## config.mk

```make
export PLATFORM = asap7
export DESIGN_NAME = digit_scan_ctrl
export DESIGN_NICKNAME = d
export VERILOG_FILES = /design/src/rtl/digit_scan_pkg.sv /design/src/rtl/digit_scan_ctrl.sv
export SDC_FILE = /design/constraint.sdc
export NUM_CORES = 1
export LEC_CHECK = 0
export BUFFER_PORTS_ARGS = -buffer_cell BUFx4_ASAP7_75t_R
export CORE_MARGIN = 1.5
export CORE_UTILIZATION = 40
export CORNER = BC
export CTS_CLUSTER_SIZE = 24
export DETAILED_ROUTE_END_ITERATION = 8
export GPL_ROUTABILITY_DRIVEN = 0
export PLACE_DENSITY = 0.59
export SLEW_MARGIN = 20
export SYNTH_ARGS = -nofsm -noshare
export SYNTH_HDL_FRONTEND = slang
export SYNTH_SLANG_ARGS = --single-unit
```

## constraint.sdc

```tcl
# times in ps, capacitances in fF
create_clock -name TIMER -period 264 [get_ports TIMER]
set_clock_uncertainty 10 [all_clocks]
set_input_delay 26.4 -clock TIMER [delete_from_list [all_inputs] [get_ports TIMER]]
set_output_delay 26.4 -clock TIMER [all_outputs]
set_load 3 [all_outputs]
```

## src/rtl/digit_scan_pkg.sv

```systemverilog
// Shared types and constants for the 4-digit 7-segment scan controller.
// Segment codes use bit i = segment i, 1 = lit (same table as the BCD decode stage).
package digit_scan_pkg;

  typedef enum logic {BLANK, DRIVE} scan_state_t;

  localparam int NUM_DIGITS = 4;

  localparam logic [7:0] SEG_ZERO = 8'b0011_1111;

  // Index n holds the pattern for decimal digit n.
  localparam logic [9:0][7:0] SEG_CODES = {
    8'h6F, 8'h7F, 8'h07, 8'h7D, 8'h6D,
    8'h66, 8'h4F, 8'h5B, 8'h06, 8'h3F
  };

endpackage

```

## src/rtl/digit_scan_ctrl.sv

```systemverilog
// Time-multiplexes one segment bus across four digits with blanking gaps and a frame strobe.
// Optional LEADING_ZERO_BLANK_EN suppresses leading zero digits (D0 is always shown).
module digit_scan_ctrl
  import digit_scan_pkg::*;
#(
  parameter int DWELL_CYC = 3000,
  parameter int BLANK_CYC = 16
) (
  input  logic       TIMER,
  input  logic       BUTTON_N,
  input  logic       EN,
  input  logic [7:0] D0,
  input  logic [7:0] D1,
  input  logic [7:0] D2,
  input  logic [7:0] D3,
  output logic [7:0] SEG,
  output logic [3:0] AN,
  output logic       FRAME
);

  localparam int MAX_CYC = (DWELL_CYC > BLANK_CYC) ? DWELL_CYC : BLANK_CYC;
  localparam int CNT_W   = (MAX_CYC > 1) ? $clog2(MAX_CYC) : 1;
  localparam logic [CNT_W-1:0] DWELL_LAST = CNT_W'(DWELL_CYC - 1);
  localparam logic [CNT_W-1:0] BLANK_LAST = CNT_W'(BLANK_CYC - 1);
  localparam logic [1:0]       LAST_IDX   = 2'(NUM_DIGITS - 1);

  if (DWELL_CYC < 2) begin : g_bad_dwell
    $error("digit_scan_ctrl: DWELL_CYC must be >= 2");
  end
  if (BLANK_CYC < 1) begin : g_bad_blank
    $error("digit_scan_ctrl: BLANK_CYC must be >= 1");
  end

  scan_state_t state, state_n;
  logic [1:0]  idx, idx_n;
  logic [CNT_W-1:0] cnt, cnt_n;
  logic        running;
  logic        capture;
  logic [NUM_DIGITS-1:0][7:0] snap, snap_n;
  logic [NUM_DIGITS-1:0]      suppress;
  logic [7:0]  seg_n;
  logic [3:0]  an_n;
  logic        frame_n;

  // A fresh snapshot is taken on the first enabled cycle and whenever digit 3 hands back to digit 0.
  always_comb begin
    state_n = state;
    idx_n   = idx;
    cnt_n   = cnt;
    capture = 1'b0;
    if (!EN) begin
      state_n = BLANK;
      idx_n   = 2'd0;
      cnt_n   = '0;
    end else begin
      capture = !running;
      unique case (state)
        BLANK: begin
          if (cnt == BLANK_LAST) begin
            state_n = DRIVE;
            cnt_n   = '0;
          end else begin
            cnt_n = cnt + CNT_W'(1);
          end
        end
        DRIVE: begin
          if (cnt == DWELL_LAST) begin
            state_n = BLANK;
            cnt_n   = '0;
            idx_n   = idx + 2'd1;
            if (idx == LAST_IDX) capture = 1'b1;
          end else begin
            cnt_n = cnt + CNT_W'(1);
          end
        end
        default: begin
          state_n = BLANK;
          cnt_n   = '0;
        end
      endcase
    end
  end

  assign snap_n = capture ? {D3, D2, D1, D0} : snap;

`ifdef LEADING_ZERO_BLANK_EN
  // A digit is dark only if it shows zero and every more significant digit is dark too.
  always_comb begin
    suppress    = '0;
    suppress[3] = (snap_n[3] == SEG_ZERO);
    suppress[2] = suppress[3] && (snap_n[2] == SEG_ZERO);
    suppress[1] = suppress[2] && (snap_n[1] == SEG_ZERO);
  end
`else
  assign suppress = '0;
`endif

  // Outputs are decoded from the next state so the registered pins line up with the FSM state.
  always_comb begin
    seg_n   = '0;
    an_n    = '0;
    frame_n = 1'b0;
    if (state_n == DRIVE) begin
      frame_n = (idx_n == LAST_IDX) && (cnt_n == DWELL_LAST);
      if (!suppress[idx_n]) begin
        an_n  = 4'b0001 << idx_n;
        seg_n = snap_n[idx_n];
      end
    end
  end

  always_ff @(posedge TIMER or negedge BUTTON_N) begin
    if (!BUTTON_N) begin
      state   <= BLANK;
      idx     <= 2'd0;
      cnt     <= '0;
      running <= 1'b0;
      snap    <= '0;
      SEG     <= '0;
      AN      <= '0;
      FRAME   <= 1'b0;
    end else begin
      state   <= state_n;
      idx     <= idx_n;
      cnt     <= cnt_n;
      running <= EN;
      snap    <= snap_n;
      SEG     <= seg_n;
      AN      <= an_n;
      FRAME   <= frame_n;
    end
  end

endmodule

```

# Word level (Yosys, flattened, before mapping)
# Index checks and enable logic that the tools add are counted.
# word_totals
register_bits	61
inputBits	35
out_inout_bits	13
elab_cells	48
# classes
add_sub_neg	2
n_lt_le_gt_ge	1
n_eq_ne	5
shifts	1
mux	25
n_bitwise	1
n_reduce_logical	2
# op_table
op	count
2-to-1 mux 12 bit	3
2-to-1 mux 32 bit	1
equality test 12 bit, second input constant	2
2-to-1 mux 8 bit	3
one-hot mux 12 bit (2 select lines)	1
binary-select mux 8 bit (select 2 bit)	1
adder 12 x 1 -> 12 bit, second input constant	1
equality test 12 x 4 -> 1 bit, second input constant	1
2-to-1 mux 1 bit	9
2-to-1 mux 4 bit	2
2-to-1 mux 2 bit	3
equality test 2 bit, second input constant	2
<< shifter 1 x 2 -> 4 bit, first input constant	1
less-than comparator 2 x 3 -> 1 bit, second input constant	1
adder 2 x 1 -> 2 bit, second input constant	1
binary-select mux 1 bit (select 2 bit)	1
one-hot mux 1 bit (2 select lines)	1
logical AND 1 bit	1
zero test 1 bit	1
inverter 1 bit	1

# Longest topological paths before layout
# Gate-level depths: netlist of the first run.
# logic_depth
depth_word	10
ltp_mapped	10
depth_no_buf	6

# Least setup slack after synthesis of the first run
# No wires, ideal clock.
# synth_timing
path_kind	reg2reg
startpoint	reg cnt[8]
endpoint	reg SEG[2]
setup_time_ps	14.7
arrival_time_ps	236.6
required_ps	239.3
path_slack_ps	2.8
path_stages_with_launch	9
path_buffers	2
period_less_slack_ps	261.2
cell_sequence	DFFASRHQNx1 OR3x1 OR5x1 BUFx6f OA21x2 OR4x1 BUFx3 OAI22x1 OA21x2
# synth_via
elab_chain_len	9
word_cells_on_any_way	19
cone_classes	eq/ne: 2; mux: 17
# synth_lines
element	line	source
start: declaration	digit_scan_ctrl.sv:36	logic [CNT_W-1:0] cnt, cnt_n;
start signal: assignment	digit_scan_ctrl.sv:125	cnt <= cnt_n;
equality test 12 bit	digit_scan_ctrl.sv:67	if (cnt == DWELL_LAST) begin
2-to-1 mux 1 bit	digit_scan_ctrl.sv:67	
2-to-1 mux 1 bit	digit_scan_ctrl.sv:57	unique case (state)
2-to-1 mux 1 bit	digit_scan_ctrl.sv:51	if (!EN) begin
2-to-1 mux 32 bit	digit_scan_ctrl.sv:84	assign snap_n = capture ? {D3, D2, D1, D0} : snap;
binary-select mux 8 bit (select 2 bit)	digit_scan_ctrl.sv:107	seg_n = snap_n[idx_n];
2-to-1 mux 8 bit (implied by the code)	digit_scan_ctrl.sv:107	
2-to-1 mux 8 bit	digit_scan_ctrl.sv:105	if (!suppress[idx_n]) begin
2-to-1 mux 8 bit *	digit_scan_ctrl.sv:103	if (state_n == DRIVE) begin
via seg_n[2]	digit_scan_ctrl.sv:41	logic [7:0] seg_n;
end signal: assignment	digit_scan_ctrl.sv:128	SEG <= seg_n;
end: declaration	digit_scan_ctrl.sv:16	output logic [7:0] SEG,
# The timed path passes the listed nets; every way through them passes the cells marked *. The select of a mux whose other input is x is not followed.

# Worst setup path after layout of the first run
# layout_timing
startpoint	reg cnt[0]
endpoint	reg SEG[2]
# The elaborated chain is that of the path after synthesis.

==> flow_metrics.py, run 1 <==
metrics = {
    "drt": {
        "viasPerCell": 7.397,
        "drtPass1Iterations": 3,
        "wirelength_um": 1333,
        "routedWlPerCell_um": 2.252,
        "drt_iter0_markers": 126,
        "vias": 4379,
        "drtAntennaViolNets": 0,
        "drc_errors": 0,
    },
    "cts": {
        "numClockSinks": 61,
        "clk_path_buf_depth": 2,
        "insertion_delay_ps": 46,
        "cts_htree_levels": 3,
        "cts_tree": "done",
        "clkTransAtPathRegs_ps": 16,
        "numCtsBuffers": 9,
        "cts_root_buffer": "BUFx4",
    },
    "timing": {
        "finalHoldViolations": 1,
        "tightest_slew_ps": 139.4,
        "period_share_pct": 96.76,
        "hold-worst-slack_ps": -2.193,
        "rsz0062_at_grt": "no",
        "setup_viol": 0,
        "fmax_mhz": 3915,
        "min_period_ps": 255.5,
        "worst_slew_margin_rel_pct": 56.44,
        "fin_setup_tns_ps": 0,
        "maxSlewViolCount": 0,
    },
    "yosys": {
        "synth_cell_types": 29,
        "synth_area_per_cell_um2": 0.1438,
        "ys_seq_elements": 61,
        "ys_seq_area_share_pct": 40.81,
        "ys_warn_count": 1,
        "syn-cell-area_um2": 56.66,
        "synth_cells": 394,
    },
    "global_routing": {
        "top_usage_layer": "M2",
        "overflow": 0,
        "track_usage_pct": 7.335,
        "grt_use_m3_pct": 14.00,
        "grt_use_m4_pct": 2.036,
        "grt_pass1_wl_um": 2098,
        "grt_max_degree": 62,
        "grt_pass1_vias": 3980,
        "m2_usage_pct": 17.26,
    },
    "die": {
        "dieArea_um2": 222.0,
        "fp.dieW_um": 14.90,
        "ioPinCount": 48,
        "fp.coreArea_um2": 137.9,
        "initial_core_util_pct": 41.08,
        "die_h_um": 14.90,
        "rows": 43,
    },
    "power": {
        "cellPowerDensity_mw_per_mm2": 10100,
        "p_leak_nw": 29.71,
        "ir_drop_mv": 2.741,
    },
    "place": {
        "io_buffers": 47,
        "dp.cells": 574,
        "hpwl_um": 904.9,
        "placed_cell_area_um2": 65.62,
    },
    "worst_setup_path": {
        "crit_type": "flip-flop to flip-flop",
        "crit_start": "cnt[0]$_DFF_PN0_",
        "cp_slowest_cell": "DFFASRHQNx1",
        "start_kind": "flip-flop",
        "cp.arrival_ps": 278,
        "r2r-start": "cnt[0]$_DFF_PN0_",
        "crit_path_max_incr_delay_ps": 52,
        "endpoint_kind": "flip-flop",
        "critPathMaxFanout": 18,
        "path_cells": "OR3x1 > OR4x1 > BUFx3 > OA211x2 > AO211x2 > OAI22x1 > OA21x2",
        "worstPathRequired_ps": 287,
    },
    "finish": {
        "drive_above_1_share_pct": 34.19,
        "layout-area-overhead-vs-synth_pct": 19.30,
        "diodes": 0,
        "final_cell_mix": "INVx1 (77), DFFASRHQNx1 (61), TIEHIx1 (61)",
        "fin_area_um2": 67.59,
        "fill_cells": 733,
        "nets": 538,
        "layout_commonest_cell": "INVx1",
        "fin_cells": 592,
    },
    "hold_path": {
        "hold_path_class": "input pin to asynchronous set/reset pin",
    },
    "run_status": {
        "violations": "hold timing",
        "status": "finished with violations",
    },
    "job": {
        "max-cap-violations": 0,
    },
}
through the flow:
step	power [mW]	setup slack (ps)	utilization (%)
after detailed placement	0.4239	9.898	47.58
final	0.6830	8.545	49.01
after floorplan	0.3858	2.789	-
after global routing	0.7074	2.467	49.01
after CTS	0.6847	6.144	48.84
after global placement	0.4223	12.14	47.58
worst max-delay path: cells and delay by family, from the launching register on:
family	cells	cell delay, ps
AOI/OAI and AO/OA	4	80
buffers and inverters	1	26
DFF	1	52
and+or+nand+nor	2	67
synthesized netlist by cell type:
| library cell | number | area, um^2 |
|---|---|---|
| INVx1 | 77 | 3.368 |
| DFFASRHQNx1 | 61 | 23.12 |
| AND3x1 | 40 | 3.499 |
| AO32x1 | 40 | 4.666 |
| OA211x2 | 35 | 4.082 |
| BUFx2 | 28 | 2.041 |
| AOI211x1 | 17 | 2.974 |
| AO211x2 | 16 | 3.732 |
| OA21x2 | 13 | 1.327 |
| AND2x2 | 11 | 0.9623 |
| OAI22x1 | 8 | 1.166 |
| OR3x1 | 6 | 0.5249 |
| NOR2x1 | 5 | 0.4374 |
| XNOR2x2 | 5 | 0.8019 |
| AND5x1 | 4 | 0.4666 |
| BUFx6f | 4 | 0.5832 |
| OR4x1 | 4 | 0.4082 |
| OAI21x1 | 3 | 0.3499 |
| XOR2x2 | 3 | 0.4811 |
| AND4x1 | 2 | 0.2041 |
| BUFx3 | 2 | 0.1750 |
| NOR3x1 | 2 | 0.3208 |
| OR5x1 | 2 | 0.2333 |
| AND3x2 | 1 | 0.1021 |
| AO21x1 | 1 | 0.08748 |
| BUFx12f | 1 | 0.2624 |
| NOR2x2 | 1 | 0.1458 |
| OR2x2 | 1 | 0.08748 |
| TIEHIx1 | 1 | 0.04374 |
report_power, final:
| part | leakage, nW | switching [mW] | internal (mW) | total (mW) |
|---|---|---|---|---|
| registers | 6.42 | 0.0115 | 0.254 | 0.265 |
| clock network | 1.23 | 0.123 | 0.138 | 0.261 |
| logic | 22.1 | 0.0804 | 0.0759 | 0.156 |
cells by family (layout without fill, tap and decap cells):
family                    Yosys count  in the layout  share of synthesized area [%]
AOI/OAI and AO/OA                 133            133                          32.45
buffers and inverters             112            164                          11.35
and+or+nand+nor                    79             79                          13.05
DFF                                61             61                          40.81
xor gates and xnor gates            8              8                          2.265
other                               1             61                        0.07720
state kept, by name, indices dropped and copies added (netlist names):
signal and count:
SEG 8, cnt 12, state 1, FRAME 1, AN 4, idx 2
running 1, snap 32
cell type report:
class | instances | area (um^2) | area share (%)
Clock buffer | 13 | 1.516 | 2.243
Clock inverter | 1 | 0.07290 | 0.1079
Inverter | 77 | 3.368 | 4.983
Multi-Input combinational cell | 220 | 27.12 | 40.12
Sequential cell | 61 | 23.12 | 34.21
Tap cell | 86 | 2.508 | 3.710
Tie cell | 61 | 2.668 | 3.947
Timing Repair Buffer | 73 | 7.217 | 10.68
final timing paths:
kind,to,slack (ps),depth (start not counted)
max,SEG[2]$_DFF_PN0_,9,7
min,snap[10]$_DFF_PN0_,-2,2
max reg2reg,SEG[2]$_DFF_PN0_,9,7
min reg2reg,snap[21]$_DFF_PN0_,42,2
max in group asynchronous,snap[2]$_DFF_PN0_,208,2
min in group TIMER,cnt[2]$_DFF_PN0_,5,3
routing by layer:
layer | part of all wire [%] | wire, um
M7 | 0 | 0
M6 | 0 | 0
M5 | 3.2 | 42
M4 | 9.1 | 121
M3 | 48 | 642
M2 | 40 | 527
timing repair:
action	in CTS	in global routing
setup buffers	0	2
setup endpoints to repair	0	6
hold endpoints to repair	61	0
hold buffers	2	0
resized for setup	0	1
(Power assumes the default switching activity.)
==> run 2, diff against run 1 <==
- CAP_MARGIN: unset -> 40
- PLACE_DENSITY: 0.59 -> 0.61
- clock period: 264 -> 245 ps (I/O delays scaled with it)
==> run 2 against run 1 <==
  * The flow now finishes without violations
  * Flip-flop and latch count is the same
  * Maximum frequency grew 5.0%
  * Sequential power grew 7.5%
  * Die area is the same
  * Clock power grew 37%
  * Critical path type unchanged
  * Cell count grew 2.9%
  * Combinational power grew 10%
  * Register-to-register slack lost 7 ps
  * Total power grew 19%
  * First-iteration DRC count grew 4.0%
  * Hold slack gained 2.2 ps
==> flow_metrics.py, run 2 (same netlist as run 1, synthesis figures left out) <==
metrics = {
    "finish": {
        "nets": 553,
        "diodes": 0,
        "fin_cells": 609,
        "fin_area_um2": 69.78,
        "fill_cells": 732,
        "layout-area-overhead-vs-synth_pct": 23.16,
        "final_cell_mix": "INVx1 (77), DFFASRHQNx1 (61), TIEHIx1 (61)",
        "largestRegisters": "snap x32, cnt x12, SEG x8",
        "drive_above_1_share_pct": 36.52,
        "layout_commonest_cell": "INVx1",
        "top_register": "snap",
        "largest_reg_flops": 32,
    },
    "drt": {
        "vias": 4355,
        "wirelength_um": 1315,
        "routedWlPerCell_um": 2.159,
        "wl_m2_um": 507,
        "drc_errors": 0,
        "viasPerCell": 7.151,
        "drtPass1Iterations": 4,
        "drt_iter0_markers": 131,
        "m4RoutedLength_um": 120,
        "dr.max_layer_used": "M5",
        "m3_length_um": 652,
        "drtAntennaViolNets": 0,
    },
    "die": {
        "dieArea_um2": 222.0,
        "die_h_um": 14.90,
        "rows": 43,
        "fp.coreArea_um2": 137.9,
        "fp.dieW_um": 14.90,
        "ioPinCount": 48,
        "initial_core_util_pct": 41.08,
    },
    "run_status": {
        "status": "finished, final reports clean",
    },
    "worst_setup_path": {
        "cp_slowest_cell": "DFFASRHQNx1",
        "crit_path_max_incr_delay_ps": 49,
        "cp_top_family": "simple AND/OR/NAND/NOR gates",
        "path_buf_inv": 0,
        "cp.arrival_ps": 265,
        "crit_type": "flip-flop to flip-flop",
        "path_cells": "OR4x1 > OR4x1 > OR3x1 > XOR2x2 > OA21x2 > AND5x1",
        "worstPathRequired_ps": 267,
        "endpoint_kind": "flip-flop",
        "cpMostUsedCell": "OR4x1",
        "critPathMaxFanout": 4,
        "start_kind": "flip-flop",
    },
    "global_routing": {
        "grt_pass1_vias": 4032,
        "track_usage_pct": 7.194,
        "overflow": 0,
        "grt_max_degree": 62,
        "grt_pass1_wl_um": 2089,
    },
    "timing": {
        "worst_slew_margin_rel_pct": 63.70,
        "rsz0062_at_grt": "yes",
        "tightest_slew_ps": 116.1,
        "finalHoldViolations": 0,
        "setup_viol": 0,
        "maxSlewViolCount": 0,
        "fmax_mhz": 4110,
        "min_period_ps": 243.3,
        "setup_ws_ps": 1.716,
        "period_share_pct": 99.30,
    },
    "power": {
        "cellPowerDensity_mw_per_mm2": 11670,
        "p_leak_nw": 32.68,
        "ir_drop_mv": 3.893,
        "power.total_uw": 814.3,
    },
    "place": {
        "hpwl_um": 892.1,
        "io_buffers": 47,
        "placed_cell_area_um2": 66.89,
        "dp.cells": 585,
        "preCtsSetupSlack_ps": 0.1092,
    },
    "job": {
        "max-cap-violations": 0,
    },
    "cts": {
        "insertion_delay_ps": 46,
        "clkTransAtPathRegs_ps": 16,
        "numClockSinks": 61,
        "cts_htree_levels": 3,
        "cts_tree": "done",
        "cts_root_buffer": "BUFx4",
        "numCtsBuffers": 9,
        "clk_path_buf_depth": 2,
    },
    "hold_path": {
        "hold_path_class": "input pin to asynchronous set/reset pin",
    },
}
[run 2: cell types whose count changed in the layout (fill, tap and decap cells not counted), sizes merged]
cell | previous run | this run
BUF | 86 | 103
[run 2: area by class of cell]
type | count | area [um^2] | share of cell area [%]
timing repair buffer | 88 | 8.865 | 12.70
clock inverter | 1 | 0.08748 | 0.1254
tap | 86 | 2.508 | 3.594
multi-input combinational | 220 | 27.08 | 38.80
inverter | 77 | 3.368 | 4.827
sequential | 61 | 23.12 | 33.14
clock buffer | 15 | 2.085 | 2.988
tie | 61 | 2.668 | 3.824
[run 2: path summary, 6_finish.rpt]
check	startpoint	to	slack, ps	cells past startpoint
worst min-delay path	BUTTON_N	SEG[2]$_DFF_PN0_	0.007	2
max in group asynchronous	BUTTON_N	cnt[5]$_DFF_PN0_	197	2
worst max-delay path	cnt[1]$_DFF_PN0_	FRAME$_DFF_PN0_	2	6
min in group TIMER	D3[7]	snap[31]$_DFF_PN0_	3	4
worst min register to register	snap[18]$_DFF_PN0_	snap[18]$_DFF_PN0_	41	2
worst max register to register	cnt[1]$_DFF_PN0_	FRAME$_DFF_PN0_	2	6
[run 2: report_power, final]
group / switching [mW] / internal [mW]
combinational: 0.0865 / 0.0850
sequential: 0.0119 / 0.273
clock: 0.141 / 0.217
total: 0.239 / 0.575
[run 2: metal layers]
layer,vias up,GRT usage (%)
M1,1627,-
M2,2408,16.54
M3,285,14.15
M4,35,2.106
M5,0,2.274
M6,0,0
M7,-,0
[run 2: repair_timing]
item / CTS / global route
hold buffers: 2 / 1
endpoints found under the hold margin: 62 / 1
endpoints found under the setup margin: 3 / 8
setup buffers: 2 / 3
pin swaps: 0 / 1
gates resized for setup: 0 / 2
[run 2: stage by stage]
stage          utilization [%]  hold WS (ps)  TNS, ps
2_1_floorplan                -        -2.404   -20.73
3_3_place_gp             48.50         40.37        0
3_5_place_dp             48.50         40.67        0
4_1_cts                  50.31         1.058        0
5_1_grt                  50.59         1.097   -4.252
6_report                 50.59      0.007126        0
==> run 3, diff against run 2 <==
- CELL_PAD_IN_SITES_DETAIL_PLACEMENT: unset -> 0
- CELL_PAD_IN_SITES_GLOBAL_PLACEMENT: unset -> 1
- PLACE_DENSITY: 0.61 -> 0.72
==> run 3 against run 2 <==
  * Register-to-register slack is essentially flat
  * Clock power shrank 11%
  * Non-clock buffer count shrank 3
  * Maximum frequency grew 0.59%
==> flow_metrics.py, run 3 (same netlist as run 1, synthesis figures left out) <==
metrics = {
    "timing": {
        "setup_ws_ps": 3.140,
        "finalHoldViolations": 0,
        "min_period_ps": 241.9,
        "fmax_mhz": 4135,
        "maxSlewViolCount": 0,
        "period_share_pct": 98.72,
        "setup_viol": 0,
        "fin_setup_tns_ps": 0,
        "tightest_slew_ps": 118.5,
        "rsz0062_at_grt": "yes",
        "hold-worst-slack_ps": 2.721,
        "worst_slew_margin_rel_pct": 62.96,
    },
    "die": {
        "ioPinCount": 48,
        "fp.dieW_um": 14.90,
        "rows": 43,
        "dieArea_um2": 222.0,
        "die_h_um": 14.90,
        "fp.coreArea_um2": 137.9,
        "initial_core_util_pct": 41.08,
    },
    "drt": {
        "dr.max_layer_used": "M5",
        "viasPerCell": 7.418,
        "drt_iter0_markers": 81,
        "vias": 4488,
        "routedWlPerCell_um": 2.253,
        "drc_errors": 0,
        "wirelength_um": 1363,
        "m3_length_um": 670,
        "drtPass1Iterations": 4,
        "drtAntennaViolNets": 0,
        "wl_m2_um": 520,
        "m4RoutedLength_um": 136,
    },
    "worst_setup_path": {
        "start_kind": "flip-flop",
        "reg2reg_depth": 7,
        "cp.arrival_ps": 265,
        "crit_type": "flip-flop to flip-flop",
        "critPathMaxFanout": 8,
        "endpoint_kind": "flip-flop",
        "path_cells": "OR3x1 > OR4x2 > OA21x2 > OR4x1 > BUFx6f > OAI22x1 > OA21x2",
        "cp_slowest_cell": "DFFASRHQNx1",
        "cpMostUsedCell": "OA21x2",
        "crit_path_max_incr_delay_ps": 49,
        "worstPathRequired_ps": 268,
    },
    "finish": {
        "multi_input_area_um2": 27.24,
        "layout_commonest_cell": "INVx1",
        "regArea_um2": 23.12,
        "nets": 551,
        "final_cell_mix": "INVx1 (77), DFFASRHQNx1 (61), TIEHIx1 (61)",
        "diodes": 0,
        "top_register": "snap",
        "layout-area-overhead-vs-synth_pct": 22.21,
        "largest_reg_flops": 32,
        "largestRegisters": "snap x32, cnt x12, SEG x8",
        "drive_above_1_share_pct": 36.03,
        "fill_cells": 737,
    },
    "place": {
        "hpwl_um": 917.9,
        "io_buffers": 47,
        "preCtsSetupSlack_ps": 0.07484,
    },
    "job": {
        "max-cap-violations": 0,
    },
    "cts": {
        "numCtsBuffers": 9,
        "clk_path_buf_depth": 2,
        "cts_htree_levels": 3,
        "cts_tree": "done",
        "insertion_delay_ps": 46,
        "cts_root_buffer": "BUFx4",
        "clkTransAtPathRegs_ps": 15,
        "numClockSinks": 61,
    },
    "power": {
        "cellPowerDensity_mw_per_mm2": 11180,
        "p_sw_uw": 233.0,
        "p_leak_nw": 32.16,
        "p_clk_share_pct": 41.0,
        "comb_power_share_pct": 22.2,
        "power.internal_uw": 541.0,
        "seqPwrFrac_pct": 36.8,
        "ir_drop_mv": 3.577,
        "swShare_pct": 30.10,
    },
    "global_routing": {
        "grt_pass1_wl_um": 2136,
        "grt_max_degree": 60,
        "track_usage_pct": 7.392,
        "overflow": 0,
        "grt_pass1_vias": 4133,
    },
    "hold_path": {
        "hold_path_class": "input pin to flip-flop",
        "hold_depth": 4,
    },
    "run_status": {
        "status": "finished, final reports clean",
    },
}
run 3: layer usage:
layer	up-vias	GRT usage [%]
M6	0	0
M5	0	2.165
M2	2512	17.08
M1	1623	-
M3	315	14.25
M4	38	2.615
M7	-	0
run 3: final timing paths:
check | startpoint | to | slack (ps)
max in group asynchronous | BUTTON_N | SEG[2]$_DFF_PN0_ | 167
hold / removal | D3[5] | snap[29]$_DFF_PN0_ | 3
setup reg to reg | cnt[1]$_DFF_PN0_ | SEG[5]$_DFF_PN0_ | 3
setup / recovery | cnt[1]$_DFF_PN0_ | SEG[5]$_DFF_PN0_ | 3
hold reg to reg | snap[20]$_DFF_PN0_ | snap[20]$_DFF_PN0_ | 43
min in group asynchronous | BUTTON_N | SEG[7]$_DFF_PN0_ | 10
run 3: stage by stage:
| step | cells | cell area, um^2 | util [%] | total power, mW |
|---|---|---|---|---|
| after floorplan | 454 | 59.36 | - | 0.4159 |
| after CTS | 601 | 68.83 | 49.90 | 0.7749 |
| after global routing | 605 | 69.24 | 50.20 | 0.7977 |
| final | 605 | 69.24 | 50.20 | 0.7741 |
| after global placement | 581 | 66.54 | 48.25 | 0.4587 |
| after detailed placement | 581 | 66.54 | 48.25 | 0.4605 |
run 3: power groups by stage:
stage          logic [mW]  registers [mW]  clock network (mW)
2_1_floorplan       0.126           0.290                   0
6_report            0.172           0.285               0.317
4_1_cts             0.171           0.285               0.319
5_1_grt             0.180           0.286               0.331
3_3_place_gp        0.168           0.290                   0
3_5_place_dp        0.169           0.291                   0
run 3: final cells by class:
type,instances,share of cell area (%)
clock buffer,14,2.611
multi-input combinational,221,39.33
timing repair buffer,85,12.32
tap,86,3.622
tie,61,3.853
sequential,61,33.40
inverter,77,4.864
run 3: worst max-delay path, delay by kind of cell (launching register included):
family	cells	cell delay, ps
simple gates	3	95
compound gates	3	53
flops	1	49
buf+inv	1	18
run 3: what timing repair did:
action,in CTS,in global routing
hold buffers,3,1
pin swaps,2,10
endpoints found under the hold margin,63,3
resized for setup,0,2
setup endpoints to repair,8,9
cloned,0,2
setup buffers,3,1
